===== src/rtl/game_pkg.sv =====
// Shared game-level types: object identifiers and object bitmap geometry.
package game_pkg;

    localparam int MAP_H_WIDTH = 5;
    localparam int MAP_V_WIDTH = 5;

    typedef enum logic [2:0] {
        OBJECT_MAP  = 3'd0,
        OBJECT_CAR1 = 3'd1,
        OBJECT_CAR2 = 3'd2,
        OBJECT_CAR3 = 3'd3,
        OBJECT_CAR4 = 3'd4
    } ObjectID;

endpackage


===== src/rtl/sram_pkg.sv =====
// SRAM word layout and read-path timing shared by the address encoder and pixel decoder.
package sram_pkg;

    localparam int SRAM_DATA_W        = 16;
    localparam int PIXELS_PER_WORD    = 4;
    localparam int PIXEL_W            = 4;
    localparam int PIXEL_SUB_W        = 2;
    localparam int TRANSPARENT_IDX    = 0;
    localparam int SRAM_READ_PIPE_LAT = 2;

    typedef struct packed {
        game_pkg::ObjectID        id;
        logic [PIXEL_SUB_W-1:0]   sub;
    } PixelTag;

endpackage


===== src/rtl/pixel_fifo.sv =====
// Generic first-word fall-through FIFO with occupancy count.
// Latency: a push is visible at the head the cycle after it is written (no bypass).
// Backpressure: pushes when full are dropped and flagged by assertion; pops when empty are ignored.
module pixel_fifo #(
    parameter int W     = 8,
    parameter int DEPTH = 4
) (
    input  logic                     i_clk,
    input  logic                     i_rst,
    input  logic                     push,
    input  logic [W-1:0]             push_dat,
    input  logic                     pop,
    output logic [W-1:0]             head_dat,
    output logic [$clog2(DEPTH):0]   count,
    output logic                     empty
);
    localparam int AW = $clog2(DEPTH);

    logic [W-1:0]  mem [DEPTH];
    logic [AW-1:0] wr_ptr;
    logic [AW-1:0] rd_ptr;
    logic          full;
    logic          do_push;
    logic          do_pop;

    assign full     = (count == (AW+1)'(DEPTH));
    assign empty    = (count == '0);
    assign do_push  = push && !full;
    assign do_pop   = pop && !empty;
    assign head_dat = mem[rd_ptr];

    // Storage is reset so the head reads as all-zero while the block is held in reset.
    always_ff @(posedge i_clk or posedge i_rst) begin
        if (i_rst) begin
            wr_ptr <= '0;
            rd_ptr <= '0;
            count  <= '0;
            for (int i = 0; i < DEPTH; i++) mem[i] <= '0;
        end else begin
            if (do_push) begin
                mem[wr_ptr] <= push_dat;
                wr_ptr      <= wr_ptr + 1'b1;
            end
            if (do_pop) rd_ptr <= rd_ptr + 1'b1;
            case ({do_push, do_pop})
                2'b10:   count <= count + 1'b1;
                2'b01:   count <= count - 1'b1;
                default: count <= count;
            endcase
        end
    end

    push_not_full: assert property (@(posedge i_clk) disable iff (i_rst) !(push && full));

endmodule


===== src/rtl/sram_pixel_decoder.sv =====
// Tracks pixel requests through the SRAM read latency and extracts the addressed palette nibble.
// Latency: PIPE_LAT+1 cycles from accept to o_pix_valid with an empty FIFO; 1 pixel/cycle throughput.
// Backpressure: credit-based; o_req_ready drops once inflight tags plus FIFO entries reach FIFO_DEPTH.
module sram_pixel_decoder #(
    parameter int PIPE_LAT        = sram_pkg::SRAM_READ_PIPE_LAT,
    parameter int FIFO_DEPTH      = 4,
    parameter int DATA_W          = sram_pkg::SRAM_DATA_W,
    parameter int PIX_W           = sram_pkg::PIXEL_W,
    parameter int TRANSPARENT_IDX = sram_pkg::TRANSPARENT_IDX
) (
    input  logic                                                  i_clk,
    input  logic                                                  i_rst,
    input  logic                                                  i_req_valid,
    output logic                                                  o_req_ready,
    input  game_pkg::ObjectID                                     i_req_object_id,
    input  logic [game_pkg::MAP_H_WIDTH+game_pkg::MAP_V_WIDTH-1:0] i_req_pixel_index,
    input  logic [DATA_W-1:0]                                     i_sram_rdata,
    output logic                                                  o_pix_valid,
    input  logic                                                  i_pix_ready,
    output logic [PIX_W-1:0]                                      o_pix_index,
    output logic                                                  o_pix_transparent,
    output game_pkg::ObjectID                                     o_pix_object_id
);
    import game_pkg::*;
    import sram_pkg::*;

    localparam int IDX_W = MAP_H_WIDTH + MAP_V_WIDTH;
    localparam int CNT_W = $clog2(FIFO_DEPTH) + 1;

    typedef struct packed {
        logic [PIX_W-1:0] index;
        logic             transparent;
        ObjectID          id;
    } pix_entry_t;

    logic [PIPE_LAT-1:0] tag_vld;
    PixelTag             tag_q [PIPE_LAT];
    logic [CNT_W-1:0]    inflight;
    logic [CNT_W-1:0]    occ;
    logic [CNT_W:0]      credit_used;
    logic                accept;
    logic                capture;
    logic                pop;
    logic                fifo_empty;
    PixelTag             cap_tag;
    logic [PIX_W-1:0]    cap_pix;
    pix_entry_t          push_entry;
    pix_entry_t          head;
    logic                unused_idx_bits;

    assign credit_used = {1'b0, inflight} + {1'b0, occ};
    assign o_req_ready = !i_rst && (credit_used < (CNT_W+1)'(FIFO_DEPTH));
    assign accept      = i_req_valid && o_req_ready;

    // Only the sub-word select matters here; the word address came from the encoder.
    assign unused_idx_bits = ^i_req_pixel_index[IDX_W-1:PIXEL_SUB_W];

    always_ff @(posedge i_clk or posedge i_rst) begin
        if (i_rst) begin
            tag_vld <= '0;
            for (int i = 0; i < PIPE_LAT; i++) tag_q[i] <= '0;
        end else begin
            tag_vld[0] <= accept;
            tag_q[0]   <= '{id: i_req_object_id, sub: i_req_pixel_index[PIXEL_SUB_W-1:0]};
            for (int i = 1; i < PIPE_LAT; i++) begin
                tag_vld[i] <= tag_vld[i-1];
                tag_q[i]   <= tag_q[i-1];
            end
        end
    end

    assign capture = tag_vld[PIPE_LAT-1];
    assign cap_tag = tag_q[PIPE_LAT-1];
    assign cap_pix = i_sram_rdata[int'(cap_tag.sub)*PIX_W +: PIX_W];

    assign push_entry = '{
        index:       cap_pix,
        transparent: (cap_pix == PIX_W'(TRANSPARENT_IDX)),
        id:          cap_tag.id
    };

    always_ff @(posedge i_clk or posedge i_rst) begin
        if (i_rst) begin
            inflight <= '0;
        end else begin
            case ({accept, capture})
                2'b10:   inflight <= inflight + 1'b1;
                2'b01:   inflight <= inflight - 1'b1;
                default: inflight <= inflight;
            endcase
        end
    end

    pixel_fifo #(
        .W     ($bits(pix_entry_t)),
        .DEPTH (FIFO_DEPTH)
    ) u_fifo (
        .i_clk    (i_clk),
        .i_rst    (i_rst),
        .push     (capture),
        .push_dat (push_entry),
        .pop      (pop),
        .head_dat (head),
        .count    (occ),
        .empty    (fifo_empty)
    );

    assign o_pix_valid       = !fifo_empty;
    assign pop               = o_pix_valid && i_pix_ready;
    assign o_pix_index       = head.index;
    assign o_pix_transparent = head.transparent;
    assign o_pix_object_id   = head.id;

endmodule


===== config.mk =====
export PLATFORM = ihp-sg13g2
export DESIGN_NAME = sram_pixel_decoder
export DESIGN_NICKNAME = d
export VERILOG_FILES = /design/src/rtl/game_pkg.sv /design/src/rtl/sram_pkg.sv /design/src/rtl/pixel_fifo.sv /design/src/rtl/sram_pixel_decoder.sv
export SDC_FILE = /design/constraint.sdc
export NUM_CORES = 1
export LEC_CHECK = 0
export BUFFER_PORTS_ARGS = -buffer_cell sg13g2_buf_2
export CAP_MARGIN = 20
export CORE_MARGIN = 20
export CORE_UTILIZATION = 40
export DETAILED_ROUTE_END_ITERATION = 6
export GPL_TIMING_DRIVEN = 0
export RECOVER_POWER = 25
export REMOVE_ABC_BUFFERS = 1
export SLEW_MARGIN = 20
export SYNTH_ARGS = -nofsm -noshare
export SYNTH_HDL_FRONTEND = slang
export SYNTH_HIERARCHICAL = 1
export SYNTH_SLANG_ARGS = --single-unit
export TNS_END_PERCENT = 1

===== constraint.sdc =====
create_clock -name i_clk -period 2.4 [get_ports i_clk]
set_input_delay 0.24 -clock i_clk [delete_from_list [all_inputs] [get_ports i_clk]]
set_output_delay 0.24 -clock i_clk [all_outputs]
set_load 0.005 [all_outputs]

===== ihp-sg13g2_excerpts/config.mk =====
# From ihp-sg13g2/config.mk (excerpt)
# The design's config.mk overrides what is set with ?=.
export DONT_USE_CELLS += \
sg13g2_lgcp_1 \
sg13g2_sighold \
sg13g2_slgcp_1 \
sg13g2_dfrbp_2
export CORE_MARGIN ?= 17.5
export PLACE_DENSITY ?= 0.65
export MIN_ROUTING_LAYER    ?= Metal2
export MAX_ROUTING_LAYER    ?= Metal5

===== ihp-sg13g2_excerpts/tech.lef =====
# From ihp-sg13g2/lef/sg13g2_tech.lef (excerpt)
LAYER Metal2
  TYPE ROUTING ;
  DIRECTION VERTICAL ;
  PITCH 0.48 ;
  WIDTH 0.20 ;
END Metal2
LAYER Metal3
  TYPE ROUTING ;
  DIRECTION HORIZONTAL ;
  PITCH 0.42 ;
  WIDTH 0.20 ;
END Metal3
LAYER Metal4
  TYPE ROUTING ;
  DIRECTION VERTICAL ;
  PITCH 0.48 ;
  WIDTH 0.20 ;
END Metal4
LAYER Metal5
  TYPE ROUTING ;
  DIRECTION HORIZONTAL ;
  PITCH 0.42 ;
  WIDTH 0.20 ;
END Metal5
# From ihp-sg13g2/lef/sg13g2_stdcell.lef (excerpt)
SITE CoreSite
  CLASS CORE ;
  SIZE 0.48 BY 3.78 ;
END CoreSite

===== ihp-sg13g2_excerpts/setRC.tcl =====
# From ihp-sg13g2/setRC.tcl (excerpt)
# kohm/um and pF/um, for estimates until the routed wires are extracted.
set_layer_rc -layer Metal2 -resistance 2.53519E-03 -capacitance 1.69121E-04
set_layer_rc -layer Metal3 -resistance 1.54329E-03 -capacitance 1.82832E-04
set_layer_rc -layer Metal4 -resistance 6.31424E-04 -capacitance 1.66454E-04
set_layer_rc -layer Metal5 -resistance 6.84051E-04 -capacitance 8.57431E-05
set_wire_rc -signal -resistance 2.07259E-03 -capacitance 1.73072E-04
set_wire_rc -clock -resistance 2.48603E-03 -capacitance 1.44812E-04

===== ihp-sg13g2_excerpts/cells.lib =====
/* Excerpt of the cell library that the flow read, with its values unchanged. Cells: for some kinds
   of gate, the type with the most instances after synthesis. It also covers part of the worst setup
   path after synthesis. Some of that path's arcs have their delay table, in full. The other tables
   are samples, cut to their first index points. Other cells, attributes and tables are omitted. */
/* ihp-sg13g2/lib/sg13g2_stdcell_typ_1p20V_25C.lib */
library (sg13g2_stdcell_typ_1p20V_25C) {
  delay_model : table_lookup;
  capacitive_load_unit (1,pf);
  leakage_power_unit : "1pW";
  time_unit : "1ns";
  voltage_unit : "1V";
  nom_temperature : 25;
  nom_voltage : 1.2;
  operating_conditions (sg13g2_stdcell_typ_1p20V_25C) {
    process : 1;
    temperature : 25;
    voltage : 1.2;
  }
  power_lut_template (POWER_7x7ds1) {
    variable_1 : input_transition_time;
    variable_2 : total_output_net_capacitance;
  }
  lu_table_template (TIMING_DELAY_7x7ds1) {
    variable_1 : input_net_transition;
    variable_2 : total_output_net_capacitance;
  }
  power_lut_template (passive_POWER_7x1ds1) {
    variable_1 : input_transition_time;
  }
  cell (sg13g2_buf_2) {
    area : 9.072;
    pin (X) {
      direction : "output";
      function : "A";
      timing () {
        related_pin : "A";
        timing_sense : positive_unate;
        timing_type : combinational;
        cell_rise (TIMING_DELAY_7x7ds1) {
          index_1 ("0.0186, 0.0966, 0.174, 0.3294, 0.6408, 1.263, 2.5074");
          index_2 ("0.001, 0.0468, 0.078, 0.1296, 0.216, 0.36, 0.6");
          values ( \
            "0.0560683, 0.126202, 0.169967, 0.241918, 0.362315, 0.562233, 0.895548", \
            "0.0935084, 0.164723, 0.20844, 0.280341, 0.400506, 0.601202, 0.934418", \
            "0.117733, 0.190429, 0.234213, 0.306203, 0.42641, 0.626761, 0.960431", \
            "0.152792, 0.229717, 0.272788, 0.344359, 0.46425, 0.664215, 0.997503", \
            "0.200937, 0.287749, 0.330368, 0.401223, 0.520785, 0.719891, 1.05289", \
            "0.26609, 0.368462, 0.411913, 0.48229, 0.601108, 0.800279, 1.13212", \
            "0.354724, 0.48041, 0.528316, 0.600564, 0.719995, 0.917843, 1.24889" \
          );
        }
      }
    }
    pin (A) {
      direction : "input";
      capacitance : 0.00261926;
    }
  }
  cell (sg13g2_dfrbpq_1) {
    area : 48.9888;
    cell_leakage_power : 510.516;
    pin (Q) {
      direction : "output";
      function : "IQ";
      timing () {
        related_pin : "CLK";
        timing_sense : non_unate;
        timing_type : rising_edge;
        cell_rise (TIMING_DELAY_7x7ds1) {
          index_1 ("0.0186, 0.0966, 0.174, 0.3294, 0.6408, 1.263, 2.5074");
          index_2 ("0.001, 0.0234, 0.039, 0.0648, 0.108, 0.18, 0.3");
          values ( \
            "0.156312, 0.221556, 0.264872, 0.336742, 0.456284, 0.655461, 0.98727", \
            "0.193883, 0.259702, 0.303134, 0.374646, 0.494267, 0.693571, 1.02603", \
            "0.219552, 0.28525, 0.328671, 0.400172, 0.519756, 0.718981, 1.05283", \
            "0.258003, 0.323679, 0.367198, 0.438686, 0.558207, 0.75734, 1.0894", \
            "0.313349, 0.378983, 0.422406, 0.494019, 0.613563, 0.812697, 1.14462", \
            "0.389671, 0.455303, 0.498808, 0.570266, 0.689911, 0.889149, 1.22102", \
            "0.492522, 0.55849, 0.601935, 0.673454, 0.793027, 0.992345, 1.32417" \
          );
        }
      }
    }
    pin (CLK) {
      direction : "input";
      capacitance : 0.00276968;
      internal_power () {
        rise_power (passive_POWER_7x1ds1) {
          index_1 ("0.0186, 0.0966");
          values ( \
            "0.0110468, 0.0106605" \
          );
        }
      }
    }
    pin (D) {
      direction : "input";
      capacitance : 0.00141962;
    }
    pin (RESET_B) {
      direction : "input";
      capacitance : 0.00508666;
    }
    ff (IQ,IQN) {
      clear : "RESET_B'";
      clocked_on : "CLK";
      next_state : "D";
    }
  }
  cell (sg13g2_mux2_1) {
    area : 18.144;
    cell_leakage_power : 246.339;
    pin (X) {
      direction : "output";
      function : "(!S*A0)+(S*A1)";
      internal_power () {
        related_pin : "S";
        rise_power (POWER_7x7ds1) {
          index_1 ("0.0186, 0.0966");
          index_2 ("0.001, 0.0234");
          values ( \
            "0.00907677, 0.00945737", \
            "0.00898543, 0.00934673" \
          );
        }
      }
    }
    pin (A0) {
      direction : "input";
      capacitance : 0.00278055;
    }
    pin (A1) {
      direction : "input";
      capacitance : 0.00288461;
    }
    pin (S) {
      direction : "input";
      capacitance : 0.00505031;
    }
  }
  cell (sg13g2_o21ai_1) {
    area : 9.072;
    cell_leakage_power : 126.64;
    pin (Y) {
      direction : "output";
      function : "!((A1+A2)*B1)";
    }
    pin (A1) {
      direction : "input";
      capacitance : 0.00337155;
    }
    pin (A2) {
      direction : "input";
      capacitance : 0.0033406;
    }
    pin (B1) {
      direction : "input";
      capacitance : 0.00320963;
    }
  }
}

### Cells and area after synthesis, for the excerpt's cell types

Cells by type
* dfrbpq_1: count 54, total area 2645.4 µm²
* mux2_1: count 33, total area 598.8 µm²
* o21ai_1: count 7, total area 63.5 µm²
* buf_2: count 2, total area 18.1 µm²
* other types (32): count 82, total area 1275.5 µm²
* total: count 178, total area 4601.3 µm²

### Cell delays on the worst setup path before layout

No wires, ideal clock.

* path type: register to register
* clock arrival at the launching flip-flop: 0.0000 ns

Arc by arc
* dfrbpq_1: timing arc CLK to Q, edges rise to rise, input slew 0.0000 ns, load 0.0027 pF, arc delay 0.1522 ns, arrival at the output 0.1522 ns
* buf_2: timing arc A to X, edges rise to rise, input slew 0.0235 ns, load 0.0393 pF, arc delay 0.1172 ns, arrival at the output 0.2694 ns
* mux4_1: timing arc S0 to X, edges rise to fall, input slew 0.0896 ns, load 0.0143 pF, arc delay 0.2788 ns, arrival at the output 0.5482 ns
* nor4_1: timing arc A to Y, edges fall to rise, input slew 0.0730 ns, load 0.0116 pF, arc delay 0.2600 ns, arrival at the output 0.8082 ns
* mux2_1: timing arc A0 to X, edges rise to rise, input slew 0.2548 ns, load 0.0014 pF, arc delay 0.1557 ns, arrival at the output 0.9639 ns

* data arrival time: 0.9639 ns
* required time: 2.2814 ns
* setup slack: 1.3175 ns

==> results.toml <==
[die]
die_height_um = 147
n_tap_cell = 0
core_mm2 = 0.0109
start_util_pct = 42.1
rows = 27
fp.dieArea_mm2 = 0.0217
die_x_um = 147
io_pins = 43

[sta]
final-max-slew-violation-count = 0
final_hold_viol_count = 0
max_slew.worst_pin.slew_ps = 530
fin_skew_ps = 9.20
tns_ps = 0
setup_ws_ps = 864
max_freq_mhz = 651
min_period_ps = 1540
period_share_pct = 64.0
rsz0062_at_grt = "false"
relSlewSlack_pct = 78.9
setup_viol = 0
drv_fanout = 0

[synth]
yosysSeqAreaShare_pct = 57.5
yosysTopAreaCellShare_pct = 57.5
ys_ff_latch = 54
yosys_warnings = 4
synth_area_mm2 = 0.00460
ys_types = 36
synth_top_area_cell = "dfrbpq_1"
syn_inst = 178
syn_area_per_cell_um2 = 25.9
synth_area_leaders = "dfrbpq_1, mux2_1, mux4_1"

[placed_design]
place_congestion = 0.545
place_inst = 217
port_buffers = 34
dpl.hpwl_um = 5270
dp_slack_ps = 1040

[power_and_ir_drop]
leakagePower_nw = 399
irDropWorstVdd_mv = 1.69
net-switching-power_mw = 0.215
seqPwrFrac_pct = 76.0
internal-power_mw = 1.39
swShare_pct = 13.4
combPwrFrac_pct = 3.9
power_density_mw_per_mm2 = 323
power_frac_clock_pct = 20.1

[cts]
cts_resized = 0
cts_buffer_depth = 2
cts_root_buffer = "buf_4"
cts.sinks = 54
cts_hold_buf = 0
cts_tree = "done"
clkTransAtPathRegs_ps = 50
postCtsSetupBuffers = 0
ctsHtreeMaxLevel = 3
worstSkewPairLatency_ps = 240
cts-buffers-inserted = 9

[route]
first_iter_violations = 81
vias_per_cell = 6.54
ant_nets = 0
firstDrtPassIters = 4
finalWirelength_um = 7060
wl_metal4_um = 24
wl_per_cell_um = 31.0
wl_metal3_um = 3460
drt-metal2-wl_um = 3580
route.detailed.drc = 0
dr_total_vias = 1490

[critical_path]
crit-reg2reg-launch = "u_fifo/count[2]"
critPathMaxStageDelay_ps = 360
worstSetupPathType = "reg -> out"
worst-path-buf-inv = 2
rr_worst_depth = 8
critical_path.top_delay_family = "buffers and inverters"
setup.worst_path.end_class = "primary output"
cp_max_fo = 8
worstReg2RegEnd = "u_fifo/count[0]"
crit_required_ps = 2160
cp_cell_sequence = "buf_1 > mux4_1 > buf_2"
cp_slowest_cell = "buf_1"
cp.arrival_ps = 1300
start_kind = "register"
reg2reg_slack_ps = 1060

[global_routing]
grt_pass1_wl_um = 11000
grt_usage_pct = 4.64
grt_pass1_vias = 1656
grt_overflow = 0
antenna_found_initial = 0
grt_max_degree = 9

[cells_and_area]
area_growth_pct = 7.69
ff_latch_area_mm2 = 0.00265
diodes = 0
nets = 261
multi_input_area_mm2 = 0.00170
drive_gt1_share_pct = 22.4
fill_cells = 622
layoutNonFillerInstCount = 228
postLayoutCoreUtil_pct = 45.4

[min_path]
hold_depth = 1
hold_start = "i_req_pixel_index[0]"
min_to = "tag_q[5]"
hp-class = "in -> reg"

[outcome]
status = "finished clean"

[run]
cap_viol_max_count = 0
==> cells in the final DEF, fill, tap and decap left out, drive strengths merged <==
cell | synthesis | routed
buf | 11 | 59
and3 | 2 | 2
nor2b | 4 | 4
a22oi | 1 | 1
xor2 | 1 | 1
mux4 | 12 | 12
and2 | 1 | 1
nand2 | 5 | 5
nand2b | 4 | 4
nor3 | 6 | 6
nand3b | 3 | 3
inv | 8 | 10
a21o | 1 | 1
nor2 | 5 | 5
a221oi | 1 | 1
mux2 | 33 | 33
nor4 | 1 | 1
or4 | 1 | 1
and4 | 2 | 2
a21oi | 5 | 5
or2 | 2 | 2
xnor2 | 6 | 6
nand3 | 2 | 2
o21ai | 7 | 7
dfrbpq | 54 | 54
==> power by group through the flow <==
stage	registers [mW]	clock network, mW	logic [mW]
after floorplan	1.23	0	0.0348
after global placement	1.24	0	0.0570
after detailed placement	1.23	0	0.0640
after CTS	1.22	0.331	0.0644
after global routing	1.22	0.361	0.0684
final	1.22	0.321	0.0628
==> worst max-delay path by stage <==
stage | start | endpoint | cells after the start
2_1_floorplan | i_rst | u_fifo/count[0] | 1
3_3_place_gp | i_rst | u_fifo/mem[12] | 2
3_5_place_dp | u_fifo/count[2] | u_fifo/count[0] | 8
4_1_cts | u_fifo/rd_ptr[0] | o_pix_index[2] | 3
5_1_grt | u_fifo/rd_ptr[0] | o_pix_index[2] | 3
6_report | u_fifo/rd_ptr[0] | o_pix_index[2] | 3
==> kinds of logic (layout without fill, tap and decap cells) <==
group | count (synthesis) | after routing | share of synthesized area, %
mux | 45 | 45 | 22.9
buf+inv | 19 | 69 | 5.56
compound gates | 15 | 15 | 3.31
simple gates | 38 | 38 | 8.48
xor+xnor | 7 | 7 | 2.21
flops | 54 | 54 | 57.5
==> state kept, by name (all words and copies together), names as in the netlist <==
register / cells
cap_tag: 5
inflight: 3
tag_q: 5
tag_vld: 2
u_fifo/count: 3
u_fifo/mem: 32
u_fifo/rd_ptr: 2
u_fifo/wr_ptr: 2
==> layer usage <==
metal	share of wire, %	vias to the layer above	track usage [%]
Metal5	0	-	0
Metal4	0.34	0	0
Metal3	49	6	7.98
Metal2	51	689	10.9
Metal1	-	795	-
==> final cells by class <==
cell class                      count  area share [%]
Multi-Input combinational cell    105            34.3
Timing Repair Buffer               50            8.53
Clock buffer                        9            2.64
Inverter                            8           0.915
Sequential cell                    54            53.4
Clock inverter                      2           0.220
==> synth_stat cells <==
| cell type | instances |
|---|---|
| dfrbpq_1 | 54 |
| and4_1 | 2 |
| xnor2_1 | 6 |
| and3_1 | 2 |
| nand2_2 | 2 |
| nand2b_1 | 4 |
| buf_1 | 2 |
| nand3b_1 | 3 |
| buf_2 | 2 |
| nor3_1 | 5 |
| nor4_1 | 1 |
| inv_1 | 7 |
| nor2_1 | 4 |
| nor3_2 | 1 |
| xor2_1 | 1 |
| nor2_2 | 1 |
| or2_1 | 1 |
| nor2b_1 | 2 |
| a21oi_1 | 4 |
| buf_4 | 1 |
| nand3_1 | 2 |
| a22oi_1 | 1 |
| mux2_1 | 33 |
| a221oi_1 | 1 |
| a21o_1 | 1 |
| nand2_1 | 3 |
| and2_1 | 1 |
| o21ai_1 | 7 |
| mux4_1 | 12 |
| a21oi_2 | 1 |
| buf_16 | 1 |
| or4_1 | 1 |
| nor2b_2 | 2 |
| inv_2 | 1 |
| buf_8 | 5 |
| or2_2 | 1 |
==> through the flow <==
step / cell area, um2 / hold WS, ps / power (mW)
5_1_grt: 4960 / 66.2 / 1.65
3_5_place_dp: 4820 / 184 / 1.30
6_report: 4960 / 94.4 / 1.60
2_1_floorplan: 4390 / 184 / 1.27
4_1_cts: 4960 / 79.8 / 1.61
3_3_place_gp: 4700 / 184 / 1.29
==> worst register-to-register path, stage delays in order, from the launching register on <==
cell	delay (ps)
dfrbpq_1	190
buf_1	160
nor3_1	220
nor2b_1	130
buf_1	170
mux2_1	140
nor2_1	60
nor3_1	50
a21o_1	110
No activity file was read; power rests on OpenSTA's default activity.
